==> config.mk <==
export PLATFORM = ihp-sg13g2
export DESIGN_NAME = mips_mc_controller_flat
export DESIGN_NICKNAME = d
export VERILOG_FILES = /design/src/rtl/mips_pkg.sv /design/src/rtl/mips_mc_controller_if.sv /design/src/rtl/mips_mc_controller_alu_decoder.sv /design/src/rtl/mips_mc_controller.sv /design/src/flat_wrapper.sv
export SDC_FILE = /design/constraint.sdc
export NUM_CORES = 1
export LEC_CHECK = 0
export ABC_AREA = 1
export ABC_CLOCK_PERIOD_IN_PS = 1900
export BUFFER_PORTS_ARGS = -buffer_cell sg13g2_buf_4
export CORE_AREA = 18 18 119 122
export CTS_BUF_LIST = sg13g2_buf_16
export DETAILED_ROUTE_END_ITERATION = 7
export DIE_AREA = 0 0 137 140
export HOLD_SLACK_MARGIN = 0.05
export PLACE_DENSITY = 0.6
export SYNTH_ARGS = -nofsm -noshare
export SYNTH_HDL_FRONTEND = slang
export SYNTH_SLANG_ARGS = --single-unit
==> constraint.sdc <==
create_clock -name clk -period 1.9 [get_ports clk]
set_input_delay 0.095 -clock clk [delete_from_list [all_inputs] [get_ports clk]]
set_output_delay 0.095 -clock clk [all_outputs]
set_load 0.02 [all_outputs]
==> src/rtl/mips_pkg.sv <==
// Shared encodings for the multicycle MIPS control path and the ALU.
package mips_pkg;

  // Opcode field IR[31:26]
  localparam logic [5:0] OP_RTYPE = 6'h00;
  localparam logic [5:0] OP_J     = 6'h02;
  localparam logic [5:0] OP_BEQ   = 6'h04;
  localparam logic [5:0] OP_ADDI  = 6'h08;
  localparam logic [5:0] OP_LW    = 6'h23;
  localparam logic [5:0] OP_SW    = 6'h2B;

  // Function field IR[5:0] for R-type
  localparam logic [5:0] FN_ADD = 6'h20;
  localparam logic [5:0] FN_SUB = 6'h22;
  localparam logic [5:0] FN_AND = 6'h24;
  localparam logic [5:0] FN_OR  = 6'h25;
  localparam logic [5:0] FN_NOR = 6'h27;
  localparam logic [5:0] FN_SLT = 6'h2A;

  // ALU operation encoding
  localparam logic [2:0] ALU_ADD = 3'b000;
  localparam logic [2:0] ALU_SUB = 3'b001;
  localparam logic [2:0] ALU_AND = 3'b010;
  localparam logic [2:0] ALU_OR  = 3'b011;
  localparam logic [2:0] ALU_NOR = 3'b100;
  localparam logic [2:0] ALU_SLT = 3'b101;

  // ALU B operand select
  localparam logic [1:0] SRCB_REGB  = 2'b00;
  localparam logic [1:0] SRCB_FOUR  = 2'b01;
  localparam logic [1:0] SRCB_IMM   = 2'b10;
  localparam logic [1:0] SRCB_IMMSH = 2'b11;

  // Next-PC select
  localparam logic [1:0] PCSRC_ALU    = 2'b00;
  localparam logic [1:0] PCSRC_ALUOUT = 2'b01;
  localparam logic [1:0] PCSRC_JUMP   = 2'b10;

  typedef enum logic [3:0] {
    S_FETCH,
    S_DECODE,
    S_MEMADR,
    S_MEMREAD,
    S_MEMWB,
    S_MEMWRITE,
    S_EXECUTE,
    S_ALUWB,
    S_BRANCH,
    S_ADDIEXEC,
    S_ADDIWB,
    S_JUMP
  } state_t;

  // Per-state control word; pcWrite/branch are internal, combined into pcEn
  typedef struct packed {
    logic       pcWrite;
    logic       branch;
    logic       irWrite;
    logic       memWrite;
    logic       regWrite;
    logic       iOrD;
    logic       regDst;
    logic       memToReg;
    logic       aluSrcA;
    logic [1:0] aluSrcB;
    logic [1:0] pcSrc;
    logic [2:0] aluControl;
  } ctrl_t;

endpackage

==> src/rtl/mips_mc_controller_if.sv <==
// Controller <-> datapath bundle: instruction fields and flags in, controls out.
interface mips_mc_controller_if #(parameter int CNT_W = 32);
  logic [5:0]       op;
  logic [5:0]       funct;
  logic             zero;
  logic             memReady;
  logic             pcEn;
  logic             irWrite;
  logic             memWrite;
  logic             regWrite;
  logic             iOrD;
  logic             regDst;
  logic             memToReg;
  logic             aluSrcA;
  logic [1:0]       aluSrcB;
  logic [1:0]       pcSrc;
  logic [2:0]       aluControl;
  logic             retire;
  logic             illegal;
  logic [CNT_W-1:0] instrCount;

  // Controller side
  modport master (
    input  op, funct, zero, memReady,
    output pcEn, irWrite, memWrite, regWrite, iOrD, regDst, memToReg,
           aluSrcA, aluSrcB, pcSrc, aluControl, retire, illegal, instrCount
  );

  // Datapath side
  modport slave (
    output op, funct, zero, memReady,
    input  pcEn, irWrite, memWrite, regWrite, iOrD, regDst, memToReg,
           aluSrcA, aluSrcB, pcSrc, aluControl, retire, illegal, instrCount
  );
endinterface

==> src/rtl/mips_mc_controller_alu_decoder.sv <==
// R-type funct to ALU operation, with a legality flag for unsupported functs.
module alu_decoder
  import mips_pkg::*;
(
  input  logic [5:0] funct,
  output logic [2:0] aluControl,
  output logic       legal
);

  // Pure lookup; unknown functs decode to add but are flagged illegal
  always_comb begin
    aluControl = ALU_ADD;
    legal      = 1'b1;
    case (funct)
      FN_ADD:  aluControl = ALU_ADD;
      FN_SUB:  aluControl = ALU_SUB;
      FN_AND:  aluControl = ALU_AND;
      FN_OR:   aluControl = ALU_OR;
      FN_NOR:  aluControl = ALU_NOR;
      FN_SLT:  aluControl = ALU_SLT;
      default: legal      = 1'b0;
    endcase
  end

endmodule

==> src/rtl/mips_mc_controller.sv <==
// Multicycle MIPS control unit: Moore FSM sequencing fetch/decode/execute/
// memory/writeback, with retire/illegal pulses and a retired-instruction count.
module mips_mc_controller
  import mips_pkg::*;
#(
  parameter bit MEM_WAIT_EN = 1'b1,
  parameter int CNT_W       = 32
)(
  input  logic                  clk,
  input  logic                  reset_n,
  mips_mc_controller_if.master  bus
);

  state_t           state, nextState;
  ctrl_t            ctrl;
  logic             memRdy;
  logic [2:0]       decAlu;
  logic             decLegal;
  logic [2:0]       aluCtrlReg;
  logic             isLoad;
  logic             opLegal;
  logic             retireNext, illegalNext;
  logic             retireQ, illegalQ;
  logic [CNT_W-1:0] cntQ;

  // With waiting disabled, memory is assumed to answer in one cycle
  assign memRdy = MEM_WAIT_EN ? bus.memReady : 1'b1;

  alu_decoder u_dec (
    .funct      (bus.funct),
    .aluControl (decAlu),
    .legal      (decLegal)
  );

  // Opcode legality; R-type additionally needs a supported funct
  always_comb begin
    opLegal = 1'b0;
    case (bus.op)
      OP_RTYPE: opLegal = decLegal;
      OP_LW, OP_SW, OP_BEQ, OP_ADDI, OP_J: opLegal = 1'b1;
      default: opLegal = 1'b0;
    endcase
  end

  // State register
  always_ff @(posedge clk or negedge reset_n) begin
    if (!reset_n) state <= S_FETCH;
    else          state <= nextState;
  end

  // IR fields are only trusted in DECODE; capture what later states need
  always_ff @(posedge clk or negedge reset_n) begin
    if (!reset_n) begin
      aluCtrlReg <= ALU_ADD;
      isLoad     <= 1'b0;
    end else if (state == S_DECODE) begin
      aluCtrlReg <= decAlu;
      isLoad     <= (bus.op == OP_LW);
    end
  end

  // Next-state logic
  always_comb begin
    nextState = S_FETCH;
    case (state)
      S_FETCH:    nextState = memRdy ? S_DECODE : S_FETCH;
      S_DECODE: begin
        if (!opLegal) nextState = S_FETCH;
        else begin
          case (bus.op)
            OP_LW, OP_SW: nextState = S_MEMADR;
            OP_RTYPE:     nextState = S_EXECUTE;
            OP_BEQ:       nextState = S_BRANCH;
            OP_ADDI:      nextState = S_ADDIEXEC;
            OP_J:         nextState = S_JUMP;
            default:      nextState = S_FETCH;
          endcase
        end
      end
      S_MEMADR:   nextState = isLoad ? S_MEMREAD : S_MEMWRITE;
      S_MEMREAD:  nextState = memRdy ? S_MEMWB : S_MEMREAD;
      S_MEMWRITE: nextState = memRdy ? S_FETCH : S_MEMWRITE;
      S_EXECUTE:  nextState = S_ALUWB;
      S_ADDIEXEC: nextState = S_ADDIWB;
      default:    nextState = S_FETCH;
    endcase
  end

  // Moore control word per state; FETCH load enables follow memReady
  always_comb begin
    ctrl = '0;
    case (state)
      S_FETCH: begin
        ctrl.aluSrcB    = SRCB_FOUR;
        ctrl.aluControl = ALU_ADD;
        ctrl.pcSrc      = PCSRC_ALU;
        ctrl.irWrite    = memRdy;
        ctrl.pcWrite    = memRdy;
      end
      S_DECODE: begin
        ctrl.aluSrcB    = SRCB_IMMSH;
        ctrl.aluControl = ALU_ADD;
      end
      S_MEMADR: begin
        ctrl.aluSrcA    = 1'b1;
        ctrl.aluSrcB    = SRCB_IMM;
        ctrl.aluControl = ALU_ADD;
      end
      S_MEMREAD:  ctrl.iOrD = 1'b1;
      S_MEMWB: begin
        ctrl.memToReg = 1'b1;
        ctrl.regWrite = 1'b1;
      end
      S_MEMWRITE: begin
        ctrl.iOrD     = 1'b1;
        ctrl.memWrite = 1'b1;
      end
      S_EXECUTE: begin
        ctrl.aluSrcA    = 1'b1;
        ctrl.aluSrcB    = SRCB_REGB;
        ctrl.aluControl = aluCtrlReg;
      end
      S_ALUWB: begin
        ctrl.regDst   = 1'b1;
        ctrl.regWrite = 1'b1;
      end
      S_BRANCH: begin
        ctrl.aluSrcA    = 1'b1;
        ctrl.aluSrcB    = SRCB_REGB;
        ctrl.aluControl = ALU_SUB;
        ctrl.pcSrc      = PCSRC_ALUOUT;
        ctrl.branch     = 1'b1;
      end
      S_ADDIEXEC: begin
        ctrl.aluSrcA    = 1'b1;
        ctrl.aluSrcB    = SRCB_IMM;
        ctrl.aluControl = ALU_ADD;
      end
      S_ADDIWB:   ctrl.regWrite = 1'b1;
      S_JUMP: begin
        ctrl.pcSrc   = PCSRC_JUMP;
        ctrl.pcWrite = 1'b1;
      end
      default: ctrl = '0;
    endcase
  end

  // Completing states; the pulse appears one cycle later
  assign retireNext  = (state == S_MEMWB) || (state == S_ALUWB) ||
                       (state == S_BRANCH) || (state == S_ADDIWB) ||
                       (state == S_JUMP) || ((state == S_MEMWRITE) && memRdy);
  assign illegalNext = (state == S_DECODE) && !opLegal;

  // Registered pulses and the wrapping retired-instruction counter
  always_ff @(posedge clk or negedge reset_n) begin
    if (!reset_n) begin
      retireQ  <= 1'b0;
      illegalQ <= 1'b0;
      cntQ     <= '0;
    end else begin
      retireQ  <= retireNext;
      illegalQ <= illegalNext;
      if (retireNext) cntQ <= cntQ + CNT_W'(1);
    end
  end

  // Write enables are gated by reset so nothing commits while it is held
  assign bus.pcEn       = reset_n & (ctrl.pcWrite | (ctrl.branch & bus.zero));
  assign bus.irWrite    = reset_n & ctrl.irWrite;
  assign bus.memWrite   = reset_n & ctrl.memWrite;
  assign bus.regWrite   = reset_n & ctrl.regWrite;
  assign bus.iOrD       = ctrl.iOrD;
  assign bus.regDst     = ctrl.regDst;
  assign bus.memToReg   = ctrl.memToReg;
  assign bus.aluSrcA    = ctrl.aluSrcA;
  assign bus.aluSrcB    = ctrl.aluSrcB;
  assign bus.pcSrc      = ctrl.pcSrc;
  assign bus.aluControl = ctrl.aluControl;
  assign bus.retire     = retireQ;
  assign bus.illegal    = illegalQ;
  assign bus.instrCount = cntQ;

endmodule

==> src/flat_wrapper.sv <==
// flat-port wrapper written by rule: the top's interface ports become plain ports
module mips_mc_controller_flat import mips_pkg::*;
#(
  parameter bit MEM_WAIT_EN = 1'b1,
  parameter int CNT_W       = 32
)
  (clk, reset_n, bus_op, bus_funct, bus_zero, bus_memReady, bus_pcEn, bus_irWrite, bus_memWrite, bus_regWrite, bus_iOrD, bus_regDst, bus_memToReg, bus_aluSrcA, bus_aluSrcB, bus_pcSrc, bus_aluControl, bus_retire, bus_illegal, bus_instrCount);
  mips_mc_controller_if #(.CNT_W(CNT_W)) bus_i ();
  input  logic clk;
  input  logic reset_n;
  input wire logic [$bits(bus_i.op)-1:0] bus_op;
  input wire logic [$bits(bus_i.funct)-1:0] bus_funct;
  input wire logic [$bits(bus_i.zero)-1:0] bus_zero;
  input wire logic [$bits(bus_i.memReady)-1:0] bus_memReady;
  output wire logic [$bits(bus_i.pcEn)-1:0] bus_pcEn;
  output wire logic [$bits(bus_i.irWrite)-1:0] bus_irWrite;
  output wire logic [$bits(bus_i.memWrite)-1:0] bus_memWrite;
  output wire logic [$bits(bus_i.regWrite)-1:0] bus_regWrite;
  output wire logic [$bits(bus_i.iOrD)-1:0] bus_iOrD;
  output wire logic [$bits(bus_i.regDst)-1:0] bus_regDst;
  output wire logic [$bits(bus_i.memToReg)-1:0] bus_memToReg;
  output wire logic [$bits(bus_i.aluSrcA)-1:0] bus_aluSrcA;
  output wire logic [$bits(bus_i.aluSrcB)-1:0] bus_aluSrcB;
  output wire logic [$bits(bus_i.pcSrc)-1:0] bus_pcSrc;
  output wire logic [$bits(bus_i.aluControl)-1:0] bus_aluControl;
  output wire logic [$bits(bus_i.retire)-1:0] bus_retire;
  output wire logic [$bits(bus_i.illegal)-1:0] bus_illegal;
  output wire logic [$bits(bus_i.instrCount)-1:0] bus_instrCount;
  assign bus_i.op = bus_op;
  assign bus_i.funct = bus_funct;
  assign bus_i.zero = bus_zero;
  assign bus_i.memReady = bus_memReady;
  assign bus_pcEn = bus_i.pcEn;
  assign bus_irWrite = bus_i.irWrite;
  assign bus_memWrite = bus_i.memWrite;
  assign bus_regWrite = bus_i.regWrite;
  assign bus_iOrD = bus_i.iOrD;
  assign bus_regDst = bus_i.regDst;
  assign bus_memToReg = bus_i.memToReg;
  assign bus_aluSrcA = bus_i.aluSrcA;
  assign bus_aluSrcB = bus_i.aluSrcB;
  assign bus_pcSrc = bus_i.pcSrc;
  assign bus_aluControl = bus_i.aluControl;
  assign bus_retire = bus_i.retire;
  assign bus_illegal = bus_i.illegal;
  assign bus_instrCount = bus_i.instrCount;
  mips_mc_controller #(.MEM_WAIT_EN(MEM_WAIT_EN), .CNT_W(CNT_W)) u_core (.clk(clk), .reset_n(reset_n), .bus(bus_i));
endmodule
==> summary.txt, run 1 <==
Floorplanning
  – Io pins: 65
  – Die height: 140 um
  – Total core area: 10240 um^2
  – Die ar.: 19180 um^2
  – Tap cells: 0
  – Die boundary width: 137 um
  – Initial Utilization: 38.44%
  – Rows: 27

Clocking
  – CTS tree: done
  – Clock tree sinks: 42
  – Htree depth: 3
  – Clock root buffer master: buf_16
  – Hold Buf Count CTS: 0
  – Post-cts resize count: 0
  – CTS Buf Count: 9
  – Post-CTS setup buffers: 0
  – Clock latency on the worst-skew pair: 160 ps
  – Worst-path clk slew: 20 ps
  – CTS Buffer Depth: 2

Final layout
  – Share of cells above drive strength 1: 27.70%
  – ANT cells: 0
  – Final instance area: 5378 um^2
  – Util after Layout: 52.53%
  – Reg area: 2058 um^2
  – Synth-to-Final Area Change: 36.65%
  – Number of fillers in the final layout: 600
  – Final nets: 355
  – Multi-input gate area: 1624 um^2

Route
  – Drt initial violations: 62
  – Drt total wl: 7600 um
  – Metal4 routed WL: 59 um
  – Metal2 Routed Length: 4194 um
  – Metal3 routed WL: 3346 um
  – # DRC: 0
  – ANT nets after route: 0
  – TritonRoute pass-1 iters: 4
  – Routed vias: 1861
  – Avg WL per Cell: 22.16 um
  – Vias per cell: 5.426

Synth
  – Ys Warns: 1
  – Synth Cell Area: 3935 um^2
  – Sequential fraction of the synthesis area: 52.28%
  – Post-Synthesis Cells: 254
  – Number of synthesized register bits: 42
  – Syn avg cell area: 15.49 um^2
  – Synth unique cells: 23
  – Post-Syn Nets: 270

GRT
  – Vias in the first global route: 1984
  – Global route overflow: 0
  – First-pass GRT wire length: 12360 um
  – Largest net degree at the start of global routing: 9
  – GRT Total Usage: 5.742%
  – Antenna violations before repair: 0

STA
  – Fin crit period: 1577 ps
  – Min Hold Slack: 133.3 ps
  – TNS Setup: 0 ps
  – Fin crit share: 82.98%
  – Worst Max-Slew Pin Slew: 329.9 ps
  – Slew Viols, Final: 0
  – Hold Fails Final Rpt: 0
  – Max-fanout violation count: 0
  – Worst Skew: 2.242 ps
  – RSZ-0062 raised after global routing: no
  – Final setup fails: 0
  – Slew HR: 86.84%
  – Fmax: 634.3 MHz

Outcome
  – Status: complete, no violations

Worst setup path
  – Critical Path Sink Type: register
  – Worst setup SP type: register
  – Slowest stage delay, CP: 250 ps
  – Critical path data required time: 1940 ps
  – Worst path top cell family by delay: simple AND/OR/NAND/NOR gates
  – Crit path DAT: 1620 ps
  – CP Cell Sequence: inv_2, nor2_2, nand2_1, nand2_2, nor2_2, nand2_2, nand3_1, nor3_2, nand3_1, nor3_2, nand2_2, nor2_1, a21oi_1
  – Worst reg2reg path depth: 13
  – Most used cell, CP: nand2_2
  – Stages on worst setup path: 13
  – Crit Path Max Fanout: 5
  – CP bufs+invs: 1
  – Slowest-stage cell, CP: dfrbpq_1
  – CP Class: register to register

Power
  – Maximum vdd drop: 20.03 mV
  – Pwr/cell area: 464.7 nW/um^2
  – LEAKAGE: 338.5 nW
  – Power Total: 2.499 mW

Placement
  – Port bufs: 64
  – RD Place Congestion: 0.5299
  – Detailed Place HPWL: 6104 um
  – Placed cell areas: 4930 um^2

Job
  – Max-cap violations: 0

Hold path
  – Hold depth: 3
  – HP Class: input port to register
## metal layers
layer | track usage, % | part of all wire, % | vias to the layer above
Metal2 | 15.35 | 55 | 815
Metal5 | 0 | 0 | -
Metal1 | - | - | 1025
Metal3 | 8.577 | 44 | 21
Metal4 | 0 | 0.78 | 0
## report_power, final
part / switching, mW / total [mW] / internal (mW)
Combinational: 0.106 / 0.211 / 0.105
Sequential: 0.0357 / 1.31 / 1.27
Clock: 0.286 / 0.983 / 0.697
## cell type report
type | count | area share (%)
repair buffers | 74 | 18.62
multi-input cells | 167 | 30.20
inverters | 45 | 4.723
clock inverters | 6 | 0.6073
flip-flops and latches | 42 | 38.26
clock buffers | 9 | 7.591
## cell usage in the layout (no fill, tap or decap)
cell type / instances
and2_1: 3
o21ai_1: 4
nor2_2: 6
nor3_1: 5
inv_1: 48
nand4_1: 7
nor2_1: 26
dfrbpq_1: 42
nand3b_1: 1
a22oi_1: 3
nand3_1: 21
nand2b_1: 1
buf_1: 10
xor2_1: 6
buf_16: 9
nor2b_1: 10
and3_1: 1
nor4_1: 3
a21oi_1: 18
inv_2: 2
nand2_2: 8
nor3_2: 5
nand2_1: 25
buf_4: 64
xnor2_1: 14
inv_4: 1
## worst paths after layout
kind | startpoint | to | slack (ps)
max in group asynchronous | reset_n | u_core.bus.illegal | 1320
worst min register to register | u_core.bus.instrCount[31] | u_core.bus.instrCount[31] | 290
min in group asynchronous | reset_n | u_core.bus.instrCount[27] | 150
worst min-delay path | bus_funct[1] | u_core.aluCtrlReg[0] | 130
worst max-delay path | u_core.state[1] | u_core.bus.instrCount[27] | 320
worst max register to register | u_core.state[1] | u_core.bus.instrCount[27] | 320
## stage by stage
step / cells / setup slack [ps]
after floorplan: 254 / 357.9
after global placement: 327 / 286.8
after detailed placement: 327 / 247.7
after CTS: 342 / 241.8
after global routing: 343 / 122.1
final: 343 / 323.5
## worst min-delay path: cells and delay by family
kind	cells	cell delay, ps
buffers and inverters	1	60
AOI/OAI and AO/OA	1	50
and+or+nand+nor	1	50
## sequential cells by signal (all words and copies together) (netlist names)
signal                 flops
u_core.aluCtrlReg          3
u_core.bus.illegal         1
u_core.bus.instrCount     32
u_core.bus.retire          1
u_core.isLoad              1
u_core.state               4
## cells in the mapped netlist
cell	number	share of area (%)
nor4_1	3	0.83
dfrbpq_1	42	52
nor2_1	26	4.8
nor2_2	6	1.7
nor3_2	5	2.1
nor3_1	5	1.2
inv_2	2	0.37
and3_1	1	0.32
a21oi_1	18	4.1
nand4_1	7	1.9
inv_1	42	5.8
xnor2_1	14	5.2
nand2_1	25	4.6
and2_1	3	0.69
nor2b_1	10	2.3
nand3b_1	1	0.32
nand2_2	8	2.2
o21ai_1	4	0.92
inv_4	1	0.28
a22oi_1	3	0.83
xor2_1	6	2.2
nand2b_1	1	0.23
nand3_1	21	4.8
## cell families after synthesis
family                    count (synthesis)  synth area share, %
AOI/OAI and AO/OA                        25                5.899
xor gates and xnor gates                 20                7.377
buffers and inverters                    45                6.455
DFF                                      42                52.28
and+or+nand+nor                         122                27.99
(Power assumes the default switching activity.)
==> inputs of run 2 (changes only) <==
--- a/config.mk
+++ b/config.mk
@@ -6,7 +6,7 @@
 export NUM_CORES = 1
 export LEC_CHECK = 0
 export ABC_AREA = 1
-export ABC_CLOCK_PERIOD_IN_PS = 1900
+export ABC_CLOCK_PERIOD_IN_PS = 1600
 export BUFFER_PORTS_ARGS = -buffer_cell sg13g2_buf_4
 export CORE_AREA = 18 18 119 122
 export CTS_BUF_LIST = sg13g2_buf_16
==> constraint.sdc (replaced) <==
create_clock -name clk -period 1.6 [get_ports clk]
set_input_delay 0.08 -clock clk [delete_from_list [all_inputs] [get_ports clk]]
set_output_delay 0.08 -clock clk [all_outputs]
set_load 0.02 [all_outputs]
==> run 2 against run 1 <==
  * Clock power is 19% higher
  * Die area stayed put
  * Largest power group unchanged
  * Combinational power rose by 22%
  * Sequential share of layout area is 0.75 points lower
==> summary.txt, run 2 (synthesis results as in run 1) <==
Clocking
  – Hold Buf Count CTS: 0 (unchanged)
  – Clock latency on the worst-skew pair: 160 ps (about the same)
  – Clock tree sinks: 42 (unchanged)
  – Worst-path clk slew: 20 ps (about the same)
  – Clock root buffer master: buf_16
  – CTS tree: done
  – CTS Buffer Depth: 2 (unchanged)
  – CTS Buf Count: 9 (unchanged)
  – Htree depth: 3 (unchanged)

Final layout
  – ANT cells: 0 (unchanged)
  – Util after Layout: 53.91% (+1.4 points)
  – Share of cells above drive strength 1: 31.74% (+4.0 points)
  – Final instance area: 5519 um^2 (+2.6%)
  – Reg area: 2070 um^2 (+0.62%)
  – Multi-input gate area: 1653 um^2 (+1.8%)
  – Commonest cells after routing, fill and taps aside: 64 x buf_4, 46 x inv_1, 35 x dfrbpq_1
  – Final nets: 368 (+3.7%)
  – Final std cells w/o fill: 356 (+3.8%)
  – Commonest non-fill, non-tap cell in the layout: buf_4
  – Number of fillers in the final layout: 599 (-0.17%)
  – Synth-to-Final Area Change: 40.25%
  – Max reg flops: 32 (unchanged)

Route
  – TritonRoute pass-1 iters: 4 (unchanged)
  – Routed vias: 1896 (+1.9%)
  – ANT nets after route: 0 (unchanged)
  – Drt total wl: 7714 um (+1.5%)
  – Drt initial violations: 100 (+61%)
  – Avg WL per Cell: 21.67 um (-2.2%)
  – Vias per cell: 5.326 (-1.8%)
  – Metal4 routed WL: 24 um (-59%)
  – Metal3 routed WL: 3331 um (-0.45%)
  – # DRC: 0 (unchanged)
  – Metal2 Routed Length: 4358 um (+3.9%)
  – DR top layer: Metal4

Placement
  – Post-Place Cells: 332 (+1.5%)
  – Detailed Place HPWL: 6196 um (+1.5%)
  – Placed cell areas: 4968 um^2 (+0.77%)
  – Port bufs: 64 (unchanged)
  – RD Place Congestion: 0.5200 (-1.9%)

Hold path
  – HP Class: input port to register
  – Hold Crit Start: bus_funct[1]

Floorplanning
  – Tap cells: 0 (unchanged)
  – Io pins: 65 (unchanged)
  – Total core area: 10240 um^2 (unchanged)
  – Initial Utilization: 38.44% (unchanged)
  – Die ar.: 19180 um^2 (unchanged)
  – Die height: 140 um (unchanged)
  – Rows: 27 (unchanged)
  – Die boundary width: 137 um (unchanged)

STA
  – Fin crit share: 92.80% (+9.8 points)
  – Slew HR: 88.45% (+1.6 points)
  – Min Hold Slack: 122.1 ps (-11.15 ps)
  – Worst Skew: 2.361 ps (+0.1196 ps)
  – Worst Max-Slew Pin Slew: 289.6 ps (-40.30 ps)
  – Final setup fails: 0 (unchanged)
  – Fmax: 673.5 MHz (+6.2%)
  – Hold Fails Final Rpt: 0 (unchanged)
  – Slew Viols, Final: 0 (unchanged)
  – RSZ-0062 raised after global routing: yes
  – Fin crit period: 1485 ps (-91.70 ps)
  – Max-fanout violation count: 0 (unchanged)

Worst setup path
  – Crit Path Max Fanout: 4 (-1)
  – CP Class: register to register
  – Critical Path Sink Type: register
  – Worst Setup SP: u_core.state[3]
  – Reg2reg start: u_core.state[3]
  – Worst setup SP type: register
  – Crit path DAT: 1520 ps (-100 ps)
  – Critical path data required time: 1640 ps (-300 ps)

GRT
  – Largest net degree at the start of global routing: 9 (unchanged)
  – Vias in the first global route: 1954 (-1.5%)
  – GRT Total Usage: 5.721% (-0.021 points)
  – Antenna violations before repair: 0 (unchanged)
  – Global route overflow: 0 (unchanged)
  – First-pass GRT wire length: 12320 um (-0.35%)

Power
  – Pwr/cell area: 540.6 nW/um^2 (+16%)
  – Power Total: 2.984 mW (+19%)
  – LEAKAGE: 331.9 nW (-2.0%)
  – Maximum vdd drop: 9.764 mV (-51%)

Outcome
  – Status: complete, no violations

Job
  – Max-cap violations: 0 (unchanged)
-- run 2: area by class of cell --
class / count / share of cell area (%)
flip-flops and latches: 42 / 37.51
clock buffers: 9 / 7.396
clock inverters: 6 / 0.5917
multi-input cells: 167 / 29.95
repair buffers: 87 / 19.89
inverters: 45 / 4.668
-- run 2: routing by layer --
layer,track usage (%),vias to the layer above
Metal1,-,1057
Metal2,15.18,831
Metal3,8.631,8
Metal4,0,0
Metal5,0,-
-- run 2: metrics by stage --
step           TNS, ps  worst slack [ps]
3_5_place_dp         0             126.5
6_report             0             115.2
4_1_cts              0             91.53
5_1_grt         -59.40            -29.60
2_1_floorplan        0             57.93
3_3_place_gp         0             176.0
-- run 2: repair_timing --
item                                    4_1_cts  5_1_grt
hold endpoints to repair                      0        0
setup buffers                                 0        9
endpoints found under the setup margin        0        6
gates resized for setup                       0       17
-- run 2: report_power, final --
| group | internal (mW) | switching (mW) |
|---|---|---|
| sequential | 1.52 | 0.0435 |
| combinational | 0.129 | 0.129 |
| clock | 0.827 | 0.339 |
| total | 2.47 | 0.511 |
-- run 2: path summary, 6_finish.rpt --
check / end / slack [ps] / depth (start not counted)
min: u_core.aluCtrlReg[0] / 120 / 3
max reg2reg: u_core.bus.instrCount[26] / 120 / 12
max in group asynchronous: u_core.state[3] / 920 / 3
max: u_core.bus.instrCount[26] / 120 / 12
min reg2reg: u_core.bus.instrCount[31] / 280 / 1
min in group asynchronous: u_core.state[0] / 140 / 1
-- run 2: critical path, stage by stage, from the launching register on --
cell and delay (ps):
dfrbpq_2 200, inv_4 30, nor2_2 110, nand2_2 90, nand2_2 40, nor2_2 30
nand2_2 40, nand3_1 130, nor3_2 140, nand3_1 150, nor3_2 180, nand2_2 110
xnor2_1 110
==> inputs of run 3 (changes only) <==
--- a/config.mk
+++ b/config.mk
@@ -5,15 +5,15 @@
 export SDC_FILE = /design/constraint.sdc
 export NUM_CORES = 1
 export LEC_CHECK = 0
-export ABC_AREA = 1
 export ABC_CLOCK_PERIOD_IN_PS = 1600
 export BUFFER_PORTS_ARGS = -buffer_cell sg13g2_buf_4
-export CORE_AREA = 18 18 119 122
+export CORE_AREA = 18 18 107 110
 export CTS_BUF_LIST = sg13g2_buf_16
 export DETAILED_ROUTE_END_ITERATION = 7
-export DIE_AREA = 0 0 137 140
+export DIE_AREA = 0 0 125 128
+export GPL_ROUTABILITY_DRIVEN = 0
 export HOLD_SLACK_MARGIN = 0.05
-export PLACE_DENSITY = 0.6
+export PLACE_DENSITY = 0.77
 export SYNTH_ARGS = -nofsm -noshare
 export SYNTH_HDL_FRONTEND = slang
 export SYNTH_SLANG_ARGS = --single-unit
==> run 3 against run 2 <==
  * Register-to-register slack better by 50 ps
  * Final cell count down 9.6%
  * Critical path depth is 6 lower
  * Power is 4.6% higher
  * Clock power about the same
  * Flip-flop and latch count is the same
  * Global-route usage increased by 0.98 points
  * Critical endpoint is now u_core.bus.instrCount[21]
  * Largest power group unchanged
  * Highest routed layer unchanged
==> summary.txt, run 3 <==
GRT
  – First-pass GRT wire length: 11820 um (-4.0%)
  – Global route overflow: 0 (unchanged)
  – GRT Total Usage: 6.703% (+0.98 points)
  – Largest net degree at the start of global routing: 9 (unchanged)
  – Vias in the first global route: 1888 (-3.4%)
  – Antenna violations before repair: 0 (unchanged)

Route
  – Drt total wl: 7435 um (-3.6%)
  – Avg WL per Cell: 23.09 um (+6.6%)
  – Vias per cell: 5.882 (+10%)
  – Drt initial violations: 98 (-2.0%)
  – # DRC: 0 (unchanged)
  – TritonRoute pass-1 iters: 4 (unchanged)
  – ANT nets after route: 0 (unchanged)
  – Routed vias: 1894 (-0.11%)

Synth
  – Share of the synthesized area in the top cell type: 50.45% (-1.8 points)
  – Yosys top cell by area: dfrbpq_1
  – Ys Warns: 1 (unchanged)
  – Sequential fraction of the synthesis area: 50.45% (-1.8 points)
  – Syn avg cell area: 17.58 um^2 (+13%)
  – Commonest cells post-synth: 42 x dfrbpq_1, 29 x xnor2_1, 16 x nand2_1, 16 x nand3_1
  – Synth unique cells: 30 (+30%)
  – Post-Synthesis Cells: 232 (-8.7%)
  – Number of synthesized register bits: 42 (unchanged)
  – Post-Syn Nets: 248 (-8.1%)
  – Synth top area cells: dfrbpq_1 50%, xnor2_1 10%, nand3_1 3.6%, nand4_1 3.5%, nor3_1 3.1%
  – Top-count cell post-synth: dfrbpq_1
  – Main synth FF type: dfrbpq_1
  – Synth Cell Area: 4079 um^2 (+3.6%)

Hold path
  – HP Class: input port to asynchronous set/reset pin

Worst setup path
  – FF-to-FF setup slack: 160 ps (+50 ps)
  – Setup crit end: u_core.bus.instrCount[21]
  – Critical Path Sink Type: register
  – Crit path DAT: 1480 ps (-40 ps)
  – Crit Path Max Fanout: 7 (+3)
  – Most used cell, CP: nand4_1
  – Reg2reg start: u_core.bus.instrCount[3]
  – CP bufs+invs: 1 (unchanged)
  – Worst reg2reg path depth: 6 (-6)
  – Slowest-stage cell, CP: nor4_2
  – CP Cell Sequence: and3_1, nand4_1, nor4_2, buf_2, nand4_1, xnor2_1
  – Slowest stage delay, CP: 270 ps (+70 ps)
  – Critical path data required time: 1640 ps (about the same)
  – Reg2reg end: u_core.bus.instrCount[21]
  – Stages on worst setup path: 6 (-6)
  – Worst Setup SP: u_core.bus.instrCount[3]
  – CP Class: register to register
  – Worst path top cell family by delay: simple AND/OR/NAND/NOR gates
  – Worst setup SP type: register

Floorplanning
  – Tap cells: 0 (unchanged)
  – Initial Utilization: 50.91% (+12 points)
  – Rows: 24 (-11%)
  – Die height: 128 um (-8.6%)
  – Die boundary width: 125 um (-8.8%)
  – Total core area: 8012 um^2 (-22%)
  – Die ar.: 16000 um^2 (-17%)
  – Io pins: 65 (unchanged)

Final layout
  – Final instance area: 5460 um^2 (-1.1%)
  – Share of cells above drive strength 1: 24.84% (-6.9 points)
  – ANT cells: 0 (unchanged)
  – Max reg flops: 32 (unchanged)
  – Final nets: 334 (-9.2%)
  – Commonest cells after routing, fill and taps aside: 64 x buf_4, 42 x dfrbpq_1, 29 x xnor2_1
  – Synth-to-Final Area Change: 33.85%
  – Commonest non-fill, non-tap cell in the layout: buf_4

Clocking
  – Post-CTS setup buffers: 0 (unchanged)
  – Clock root buffer master: buf_16
  – Clock tree sinks: 42 (unchanged)
  – CTS Buffer Depth: 2 (unchanged)
  – Post-cts resize count: 0 (unchanged)
  – Htree depth: 3 (unchanged)
  – Worst-path clk slew: 20 ps (about the same)
  – CTS tree: done
  – Clock latency on the worst-skew pair: 160 ps (about the same)
  – CTS Buf Count: 9 (unchanged)

Power
  – Cell Int Power: 2.539 mW (+2.7%)
  – Pwr/cell area: 571.9 nW/um^2 (+5.8%)
  – P_sw: 0.5833 mW (+14%)
  – Reg power frac: 51.2% (-1.1 points)
  – Comb pwr share: 12.0% (+3.4 points)
  – Switching share of power: 18.68% (+1.6 points)
  – LEAKAGE: 202.0 nW (-39%)
  – Maximum vdd drop: 5.586 mV (-43%)
  – Clock Power Share: 36.8% (-2.3 points)

STA
  – Final setup fails: 0 (unchanged)
  – Min Hold Slack: 117.1 ps (-4.989 ps)
  – Hold Fails Final Rpt: 0 (unchanged)
  – Max-fanout violation count: 0 (unchanged)
  – Fmax: 695.1 MHz (+3.2%)
  – TNS Setup: 0 ps (unchanged)
  – Slew HR: 86.00% (-2.5 points)
  – Worst Skew: 3.749 ps (+1.388 ps)
  – Fin crit period: 1439 ps (-46.17 ps)
  – RSZ-0062 raised after global routing: no
  – Fin crit share: 89.92% (-2.9 points)
  – Slew Viols, Final: 0 (unchanged)
  – Worst Max-Slew Pin Slew: 351.0 ps (+61.44 ps)

Job
  – Max-cap violations: 0 (unchanged)

Placement
  – Port bufs: 64 (unchanged)
  – Placed cell areas: 5019 um^2 (+1.0%)
  – Detailed Place HPWL: 5971 um (-3.6%)

Outcome
  – Status: complete, no violations
==> run 3: worst min path at each step <==
stage,start,endpoint,slack [ps],depth (start not counted)
6_report,reset_n,u_core.bus.instrCount[31],120,1
4_1_cts,reset_n,u_core.bus.instrCount[31],110,1
5_1_grt,reset_n,u_core.bus.instrCount[31],100,1
3_5_place_dp,u_core.bus.instrCount[31],u_core.bus.instrCount[31],270,1
2_1_floorplan,reset_n,u_core.aluCtrlReg[0],180,0
3_3_place_gp,u_core.bus.instrCount[31],u_core.bus.instrCount[31],270,1
==> run 3: kinds of logic (layout without fill, tap and decap cells) <==
| kind of cell | after synthesis | in the layout | share of synthesized area, % |
|---|---|---|---|
| AO/OA/AOI/OAI | 28 | 28 | 6.714 |
| flip-flops | 42 | 42 | 50.45 |
| XOR/XNOR | 35 | 35 | 12.46 |
| AND/OR/NAND/NOR | 110 | 110 | 25.76 |
| buffers and inverters | 16 | 106 | 4.182 |
| multiplexers | 1 | 1 | 0.4449 |
==> run 3: layout make-up <==
class | count | area (um^2)
Timing Repair Buffer | 82 | 1061
Fill cell | 393 | 2553
Multi-Input combinational cell | 174 | 1851
Sequential cell | 42 | 2058
Clock inverter | 6 | 32.66
Clock buffer | 9 | 408.2
Inverter | 9 | 48.99
==> run 3: stage by stage <==
stage	util [%]	setup WS [ps]	power, mW	cells
floorplan	-	221.3	1.803	232
global placement	62.64	181.7	1.979	307
detailed placement	62.64	116.3	1.985	307
CTS	68.14	128.1	3.149	322
global route	68.14	22.23	3.228	322
finish	68.14	161.3	3.122	322
==> run 3: routing by layer <==
metal   up-vias  track usage [%]  wire length, um
Metal5        -                0                0
Metal4        0           0.1826              215
Metal2      831            18.30             4082
Metal1     1021                -                -
Metal3       42            9.617             3137
==> run 3: repair_timing <==
action	CTS	global route
hold buffers	0	0
hold endpoints to repair	0	0
endpoints found under the setup margin	0	1
==> run 3: power groups by stage <==
stage / clock network (mW) / registers (mW) / logic, mW
2_1_floorplan: 0 / 1.63 / 0.172
3_3_place_gp: 0 / 1.61 / 0.373
3_5_place_dp: 0 / 1.61 / 0.379
4_1_cts: 1.17 / 1.60 / 0.381
5_1_grt: 1.21 / 1.60 / 0.410
6_report: 1.15 / 1.60 / 0.376
